<file path="config.mk">
export PLATFORM = asap7
export DESIGN_NAME = alu_cmd_sequencer
export DESIGN_NICKNAME = d
export VERILOG_FILES = /design/src/rtl/alu_pkg.sv /design/src/rtl/alu_regfile.sv /design/src/rtl/alu_cmd_sequencer.sv
export SDC_FILE = /design/constraint.sdc
export NUM_CORES = 1
export LEC_CHECK = 0
export BUFFER_PORTS_ARGS = -buffer_cell BUFx2_ASAP7_75t_R
export CORE_UTILIZATION = 40
export CORNER = WC
export CTS_BUF_LIST = BUFx8_ASAP7_75t_R
export DETAILED_ROUTE_END_ITERATION = 10
export GPL_TIMING_DRIVEN = 1
export PLACE_DENSITY = 0.71
export SLEW_MARGIN = 20
export SYNTH_ARGS = -nofsm -noshare
export SYNTH_HDL_FRONTEND = slang
export SYNTH_SLANG_ARGS = --single-unit
export TNS_END_PERCENT = 30
</file>
<file path="constraint.sdc">
# times in ps, capacitances in fF
create_clock -name clk -period 407 [get_ports clk]
set_input_delay 81.4 -clock clk [delete_from_list [all_inputs] [get_ports clk]]
set_output_delay 81.4 -clock clk [all_outputs]
set_load 0.5 [all_outputs]
</file>
<file path="src/rtl/alu_pkg.sv">
// Shared ALU definitions: opcode enum, data width and opcode legality check.
package alu_pkg;

   localparam int DATA_WIDTH = 16;

   typedef enum logic [3:0] {
      OP_ADD   = 4'h0,
      OP_SUB   = 4'h1,
      OP_AND   = 4'h2,
      OP_OR    = 4'h3,
      OP_XOR   = 4'h4,
      OP_SLT   = 4'h5,
      OP_LOADI = 4'hF
   } alu_op_e;

   typedef enum logic [1:0] {
      ST_IDLE = 2'd0,
      ST_EXEC = 2'd1,
      ST_RESP = 2'd2
   } seq_state_e;

   // LOADI counts as legal; it is handled by the sequencer, not the ALU.
   function automatic logic is_legal_op(input logic [3:0] op);
      return (op <= 4'h5) || (op == 4'hF);
   endfunction

endpackage

</file>
<file path="src/rtl/alu_regfile.sv">
// Register file: two async read ports, one sync write port, r0 reads as zero.
module alu_regfile #(
   parameter int NUM_REGS   = 8,
   parameter int REG_AW     = 3,
   parameter int DATA_WIDTH = 16
) (
   input  logic                  clk,
   input  logic                  rst_n,
   input  logic [REG_AW-1:0]     raddr_a,
   input  logic [REG_AW-1:0]     raddr_b,
   output logic [DATA_WIDTH-1:0] rdata_a,
   output logic [DATA_WIDTH-1:0] rdata_b,
   input  logic                  we,
   input  logic [REG_AW-1:0]     waddr,
   input  logic [DATA_WIDTH-1:0] wdata
);

   logic [DATA_WIDTH-1:0] regs [NUM_REGS];

   // Writes to r0 are dropped so its storage stays at the cleared value.
   always_ff @(posedge clk or negedge rst_n) begin
      if (!rst_n) begin
         for (int i = 0; i < NUM_REGS; i++) regs[i] <= '0;
      end else if (we && (waddr != '0)) begin
         regs[waddr] <= wdata;
      end
   end

   assign rdata_a = (raddr_a == '0) ? '0 : regs[raddr_a];
   assign rdata_b = (raddr_b == '0) ? '0 : regs[raddr_b];

endmodule

</file>
<file path="src/rtl/alu_cmd_sequencer.sv">
// Command sequencer for alu_16bit: reads operands, drives the ALU, writes back,
// and returns a response per command.
//
//  state | meaning
//  IDLE  | cmd_ready=1, waiting for a command
//  EXEC  | ALU operands presented; result captured and written back at end of cycle
//  RESP  | rsp_valid=1, response held until rsp_ready
module alu_cmd_sequencer #(
   parameter int DATA_WIDTH = 16,
   parameter int NUM_REGS   = 8,
   parameter int REG_AW     = 3
) (
   input  logic                  clk,
   input  logic                  rst_n,
   input  logic                  cmd_valid,
   output logic                  cmd_ready,
   input  logic [3:0]            cmd_op,
   input  logic [REG_AW-1:0]     cmd_rd,
   input  logic [REG_AW-1:0]     cmd_rs1,
   input  logic [REG_AW-1:0]     cmd_rs2,
   input  logic [DATA_WIDTH-1:0] cmd_imm,
   output logic                  rsp_valid,
   input  logic                  rsp_ready,
   output logic [DATA_WIDTH-1:0] rsp_data,
   output logic                  rsp_zero,
   output logic                  rsp_overflow,
   output logic                  rsp_err,
   output logic [DATA_WIDTH-1:0] alu_a,
   output logic [DATA_WIDTH-1:0] alu_b,
   output logic [3:0]            alu_control,
   input  logic [DATA_WIDTH-1:0] alu_result,
   input  logic                  alu_zero,
   input  logic                  alu_overflow
);

   import alu_pkg::*;

   seq_state_e              state;
   logic [REG_AW-1:0]       rd_q;
   logic [DATA_WIDTH-1:0]   rdata_a;
   logic [DATA_WIDTH-1:0]   rdata_b;
   logic                    rf_we;
   logic [REG_AW-1:0]       rf_waddr;
   logic [DATA_WIDTH-1:0]   rf_wdata;

   assign cmd_ready = (state == ST_IDLE);
   assign rsp_valid = (state == ST_RESP);

   alu_regfile #(
      .NUM_REGS   (NUM_REGS),
      .REG_AW     (REG_AW),
      .DATA_WIDTH (DATA_WIDTH)
   ) u_regfile (
      .clk     (clk),
      .rst_n   (rst_n),
      .raddr_a (cmd_rs1),
      .raddr_b (cmd_rs2),
      .rdata_a (rdata_a),
      .rdata_b (rdata_b),
      .we      (rf_we),
      .waddr   (rf_waddr),
      .wdata   (rf_wdata)
   );

   // Writeback source: immediate on LOADI accept, ALU result during EXEC.
   always_comb begin
      rf_we    = 1'b0;
      rf_waddr = cmd_rd;
      rf_wdata = cmd_imm;
      if (state == ST_IDLE && cmd_valid && cmd_op == OP_LOADI) begin
         rf_we = 1'b1;
      end else if (state == ST_EXEC) begin
         rf_we    = 1'b1;
         rf_waddr = rd_q;
         rf_wdata = alu_result;
      end
   end

   // Sequencer FSM with registered ALU drive and response fields.
   always_ff @(posedge clk or negedge rst_n) begin
      if (!rst_n) begin
         state        <= ST_IDLE;
         rd_q         <= '0;
         alu_a        <= '0;
         alu_b        <= '0;
         alu_control  <= '0;
         rsp_data     <= '0;
         rsp_zero     <= 1'b0;
         rsp_overflow <= 1'b0;
         rsp_err      <= 1'b0;
      end else begin
         case (state)
            ST_IDLE: begin
               if (cmd_valid) begin
                  rd_q <= cmd_rd;
                  if (cmd_op == OP_LOADI) begin
                     rsp_data     <= cmd_imm;
                     rsp_zero     <= (cmd_imm == '0);
                     rsp_overflow <= 1'b0;
                     rsp_err      <= 1'b0;
                     state        <= ST_RESP;
                  end else if (is_legal_op(cmd_op)) begin
                     alu_a       <= rdata_a;
                     alu_b       <= rdata_b;
                     alu_control <= cmd_op;
                     state       <= ST_EXEC;
                  end else begin
                     rsp_data     <= '0;
                     rsp_zero     <= 1'b0;
                     rsp_overflow <= 1'b0;
                     rsp_err      <= 1'b1;
                     state        <= ST_RESP;
                  end
               end
            end
            ST_EXEC: begin
               rsp_data     <= alu_result;
               rsp_zero     <= alu_zero;
               rsp_overflow <= alu_overflow;
               rsp_err      <= 1'b0;
               state        <= ST_RESP;
            end
            ST_RESP: begin
               if (rsp_ready) state <= ST_IDLE;
            end
            default: state <= ST_IDLE;
         endcase
      end
   end

endmodule
</file>
==> impl_results.md, run 1 <==
* Final WL at ~3600 µm
* Antenna-violating nets left at 0
* Vias in the first global route at 9,686
* Hold Path Cell Cnt at 2
* Synth-to-Final Area Change at 21.66%
* Final Power at between 1.5 and 2 mW
* Die W at 20.89 µm
* Ys async rst share at 1.000
* Max-cap violations at 0
* Hold crit path type: in -> reg
* R2r setup slk at -28 ps
* Crit path cell chain: AND3x2, AO33x2, OAI21x1, BUFx6f, NAND2x1, OA21x2
* Largest net degree at the start of global routing at 56
* Final setup violation count at 71
* Slew margin rel. at 0.3332
* Place WS at -15.51 ps
* Final HPWL DP at 2594 µm
* Min setup slack post-route at -27.95 ps
* Slew Limit Fails at 0
* H-Tree Depth at 4
* P_leak at between 1500 and 2000 nW
* Vias at 11.13k
* DR iter-0 viols at 340
* GR Util All Layers at 0.09989
* Worst path max stage delay at 105 ps
* Reg2reg end: u_regfile.regs[44]
* RSZ-0062 raised after global routing: yes
* Distinct cells, synth at 28
* Port Buffers at 107
* Initial Util at 0.4064
* Ys flop type: DFFASRHQNx1
* Syn. warnings at 1
* Setup tns final at -1162 ps
* Ant diodes at 0
* Hold_sp: alu_overflow
* Top post-synthesis cells by area: DFFASRHQNx1, NAND2x1, OA211x2
* Gr ovfl total at 0
* Hold worst-path end: rsp_overflow
* # DRC at 0
* Endpoints failing hold at 0
* Most common cell in the netlist: NAND2x1
* Yosys top cell area share at 0.4570
* DR WL/cell at 2.354 µm
* WHS at 22.75 ps
* Kind of start point of the critical path: flip-flop
* Clk sinks at 172
* Post-Syn Instances at 1,055
* Critical Path AT at 496 ps
* Post-route insts no fill at 1,532
* Clk slew on worst S/H paths at 27 ps
* Drt pass-1 iters at 4
* RD Place Congestion at 0.5838
* Failing checks: negative setup slack
* Layout Skew at between 6 and 7 ps
* Util after Layout at 0.4944
* Max Fclk at 2.299 GHz
* Post-Syn Area at 142.7 µm²
* Vias/cell at about 7.3
* Later-pin clock latency in the skew report at 95 ps
* Final net count at 1,435
* Synth cell count leaders: NAND2x1, DFFASRHQNx1, INVx1
* CTS Root Cell: BUFx8
* Max clock buf depth at 2
* Dpl cells at 1,492
* Post-DP Area at 166.8 µm²
* Post-synthesis sequential area ratio at 0.4570
* Mapped Avg Cell Area at 0.1352 µm²
* Slowest stage cell, crit path: DFFASRHQNx1
* Worst-case reg-to-reg path depth at 6
* Site row count at 69
* Synth area leader: DFFASRHQNx1
* Share of cells above drive strength 1 at 0.3802
* Pwr/cell area at 9215 mW/mm²
* Fin crit period at 435.0 ps
* Fill count at 1,803
* Slew @ Worst Pin at 213.4 ps
* Die height at around 21 µm
* TritonCTS clock tree: built
* First-pass GRT wire length at 5405 µm
* Final worst-path cycle share at 1.069
* Worst Path Required at 468 ps
* CP endpoint kind: flip-flop
* Peak supply drop at 3.381 mV
* Ports at 108
* Number of buffers created by CTS at 17
* Critical Path Fanout Max at 8
* Core area at roughly 350 µm²
* Die area at 436.2 µm²
* Status: complete, but fails checks
* FF+latch count, synth at 172
* CP Class: reg -> reg
* Worst R2R Start: state[1]
* Final instance area at around 170 µm²
==> logic make-up after synthesis <==
| kind of cell | Yosys count | synth area share |
|---|---|---|
| compound gates | 361 | 0.2662 |
| buf+inv | 232 | 0.09800 |
| flops | 172 | 0.4570 |
| other cells | 1 | 0.0003066 |
| simple gates | 289 | 0.1785 |
==> routing by layer <==
metal  part of all wire  vias to the layer above  GRT usage  routed length [µm]
M7                    0                        -          0                   0
M6              0.00028                        0          0                   1
M5                0.012                        2    0.01579                  43
M4                 0.14                       50    0.03236                 516
M3                 0.49                      817     0.1989                1750
M2                 0.36                     6228     0.2411                1293
M1                    -                     4034          -                   -
==> state kept, by name (all words and copies together), names as in the netlist <==
name and count:
u_regfile.regs 112, rsp_zero 1, rsp_overflow 1, alu_b 16, rsp_err 1, rd_q 3, alu_control 4, alu_a 16
rsp_data 16, state 2
==> worst max-delay path by stage <==
stage | end | slack [ps] | startpoint | cells past startpoint
after floorplan | u_regfile.regs[4] | -17 | state[1] | 9
after global placement | u_regfile.regs[35] | -13 | state[1] | 6
after detailed placement | u_regfile.regs[38] | -16 | state[1] | 6
after CTS | u_regfile.regs[33] | -25 | state[0] | 6
final | u_regfile.regs[44] | -28 | state[1] | 6
after global routing | u_regfile.regs[107] | -34 | state[0] | 7
==> worst max-delay path: cells and delay by family, from the launching register on <==
family,cells,cell delay (ps)
flip-flops,1,105
AO/OA/AOI/OAI,3,160
buffers and inverters,1,53
AND/OR/NAND/NOR,2,81
==> what timing repair did <==
action,in CTS,in global routing
pin swaps,14,4
hold buffers,1,0
gates resized for setup,42,15
endpoints found under the hold margin,3,0
setup endpoints to repair,108,133
cloned,7,0
setup buffers,3,0
==> cells in the final DEF (no fill, tap or decap), drive strengths merged <==
master,n
AOI21,1
AO32,16
NAND2,210
INV,147
AND2,10
AO21,90
OA21,113
OA211,132
AND4,5
BUF,253
AND3,21
OAI21,4
AOI22,1
OR4,3
OR5,2
AO33,1
OR2,2
TIEHI,172
NOR2,3
OAI22,3
DFFASRHQN,172
OR3,33
==> where the power goes <==
part           switching, mW  total [mW]  internal, mW
Clock                  0.136       0.271         0.135
Combinational          0.251       0.606         0.354
Sequential             0.117       0.722         0.605
Total                  0.504        1.60          1.09
==> cell type report <==
type / instances / area (µm²) / area share
clock inverter: 9 / 0.5978 / 0.003444
sequential: 172 / 65.20 / 0.3756
tap: 138 / 4.024 / 0.02318
clock buffer: 20 / 3.499 / 0.02016
multi-input combinational: 650 / 63.85 / 0.3678
inverter: 138 / 6.080 / 0.03502
tie: 172 / 7.523 / 0.04334
timing repair buffer: 233 / 22.82 / 0.1314
No activity file was read; power rests on OpenSTA's default activity.
==> run 2, diff against run 1 <==
--- a/config.mk
+++ b/config.mk
@@ -5,13 +5,14 @@
 export SDC_FILE = /design/constraint.sdc
 export NUM_CORES = 1
 export LEC_CHECK = 0
+export ABC_AREA = 1
 export BUFFER_PORTS_ARGS = -buffer_cell BUFx2_ASAP7_75t_R
 export CORE_UTILIZATION = 40
 export CORNER = WC
 export CTS_BUF_LIST = BUFx8_ASAP7_75t_R
 export DETAILED_ROUTE_END_ITERATION = 10
 export GPL_TIMING_DRIVEN = 1
-export PLACE_DENSITY = 0.71
+export PLACE_DENSITY_LB_ADDON = 0.05
 export SLEW_MARGIN = 20
 export SYNTH_ARGS = -nofsm -noshare
 export SYNTH_HDL_FRONTEND = slang
==> constraint.sdc (replaced) <==
# times in ps, capacitances in fF
create_clock -name clk -period 505 [get_ports clk]
set_input_delay 101 -clock clk [delete_from_list [all_inputs] [get_ports clk]]
set_output_delay 101 -clock clk [all_outputs]
set_load 0.5 [all_outputs]
==> run 2 against run 1 <==
Maximum frequency down 11%. Via count up 13%. Sequential share of layout area down 5.0 points. Register-to-register slack better by 46 ps. The run now ends clean. Count of clock-buffer cells in the layout unchanged. First-iteration DRC count down 25%. Utilization down 4.5 points. Wire length up 24%. Largest power group is now combinational cells. Global-route usage up 0.33 points. Worst hold slack worse by 3.3 ps. Combinational power down 22%.
==> impl_results.md, run 2 <==
* Post-CTS Hold Buffers at 0
* Post-Syn Area at between 150 and 200 µm²
* Top post-synthesis cells by area: DFFASRHQNx1, OAI21x1, NAND3x1
* Max Fclk at 2.053 GHz
* CTS Root Cell: BUFx8
* Fin crit period at 487.1 ps
* Most common cell after layout, fill and taps aside: OAI21x1
* Final instance area at roughly 200 µm²
* P_leak at 1751 nW
* Core area at 444.7 µm²
* Post-DP Area at 195.6 µm²
* Clk slew on worst S/H paths at 27 ps
* Final worst-path cycle share at 0.9646
* Syn. warnings at 1
* M2 wire length at 1997 µm
* Mapped Avg Cell Area at 0.1310 µm²
* # DRC at 0
* Final HPWL DP at about 3200 µm
* Share of cells above drive strength 1 at 0.1719
* Worst R2R Start: state[1]
* Peak supply drop at 1.923 mV
* Vias at 12.54k
* Highest metal used: M5
* Setup bufs post-CTS at 0
* Synth area leader: DFFASRHQNx1
* FF+latch area at 65.20 µm²
* Die height at 23.17 µm
* Critical Path AT at 551 ps
* Area occupied by multi-input gates at 95.21 µm²
* Later-pin clock latency in the skew report at 96 ps
* Critical Path Fanout Max at 23
* RSZ-0062 raised after global routing: yes
* Max reg flops at 112
* Most common cell in the netlist: OAI21x1
* Most flops, register: u_regfile.regs
* Post-synthesis sequential area ratio at 0.3638
* Kind of start point of the critical path: flip-flop
* Slew margin rel. at 0.3647
* RD Place Congestion at 0.5465
* Status: complete, no violations
* First-pass GRT wire length at ~6800 µm
* Slew @ Worst Pin at just over 200 ps
* H-Tree Depth at 4
* DR iter-0 viols at ~260
* FF+latch count, synth at 172
* DR WL/cell at ~2.5 µm
* Max clock buf depth at 2
* Crit path launch: state[1]
* Largest net degree at the start of global routing at between 60 and 70
* Most frequent cells in the layout: OAI21x1, INVx1, NAND2x1
* Fill count at around 2.4k
* Vias in the first global route at around 11k
* Die area at 536.7 µm²
* Vias/cell at 7.026
* CP endpoint kind: flip-flop
* Initial Util at 0.4030
* Min setup slack post-route at between 15 and 20 ps
* Place WS at 21.05 ps
* Ys async rst share at 1.000
* WHS at just under 20 ps
* Site row count at 78
* CP Class: reg -> reg
* Ant diodes at 0
* Ports at 108
* Endpoints failing hold at 0
* Yosys top cell area share at 0.3638
* Drt pass-1 iters at 4
* Final WL at roughly 4500 µm
* Post-Syn Instances at between 1k and 1.5k
* Post-route insts no fill at 1,785
* DR WL M4 at 311 µm
* Final net count at 1,667
* Worst-case reg-to-reg path depth at 8
* Die W at 23.17 µm
* TritonCTS clock tree: built
* Distinct cells, synth at 25
* R2r setup slk at 18 ps
* Antenna-violating nets left at 0
* Post-CTS resize count at 0
* Number of buffers created by CTS at 17
* GR Util All Layers at 0.1032
* Gr ovfl total at 0
* Pwr/cell area at 5866 mW/mm²
* Synth cell count leaders: OAI21x1, INVx1, NAND2x1
* Reg2reg end: u_regfile.regs[76]
* Clk sinks at approximately 170
* Worst Path Required at 569 ps
* Ys flop type: DFFASRHQNx1
* Util after Layout at 0.4498
* Max-cap violations at 0
* Dpl cells at 1,753
* Setup tns final at 0 ps
* Synth-to-Final Area Change at 11.61%
* Hold crit path type: in -> async
* Final Power at 1.173 mW
* Slew Limit Fails at 0
* M3 Wirelength at 2095 µm
* Port Buffers at roughly 110
* Final setup violation count at 0
* Layout Skew at 7.334 ps
## run 2: final cells by class
| class | count | share of cell area |
|---|---|---|
| multi-input cells | 889 | 0.4760 |
| repair buffers | 164 | 0.07093 |
| tie cells | 172 | 0.03761 |
| clock inverters | 12 | 0.004447 |
| clock buffers | 20 | 0.01750 |
| inverters | 200 | 0.04476 |
| flip-flops and latches | 172 | 0.3260 |
| well taps | 156 | 0.02274 |
## run 2: how the worst max path moves through the flow
stage	end	cells past startpoint	slack, ps
final	u_regfile.regs[76]	8	18
after global routing	u_regfile.regs[76]	8	-2
after CTS	u_regfile.regs[62]	7	19
after detailed placement	u_regfile.regs[62]	7	21
after global placement	u_regfile.regs[62]	7	24
after floorplan	u_regfile.regs[96]	9	68
## run 2: critical path, cell delays in order, from the launching register on
cell and delay [ps]:
DFFASRHQNx1 133, INVx2 52, NOR2x1 42, NAND2x1 27, NAND2x1 30, NOR2x1 29
BUFx5 76, NAND3x1 28, NAND2x1 24
## run 2: kinds of logic (layout without fill, tap and decap cells)
kind of cell | after synthesis | after routing | share of synthesized area
and+or+nand+nor | 429 | 429 | 0.2577
buffers and inverters | 306 | 396 | 0.1046
other | 1 | 172 | 0.0002441
AOI/OAI and AO/OA | 460 | 460 | 0.2736
DFF | 172 | 172 | 0.3638
## run 2: power by group
group          switching [mW]  internal [mW]
combinational           0.281          0.193
sequential             0.0757          0.391
clock                   0.119          0.112
total                   0.475          0.696
## run 2: metal layers
| layer | GRT usage | vias up |
|---|---|---|
| M7 | 0 | - |
| M6 | 0 | 0 |
| M5 | 0.01741 | 0 |
| M4 | 0.02473 | 50 |
| M3 | 0.1963 | 539 |
| M2 | 0.2676 | 7212 |
| M1 | - | 4741 |
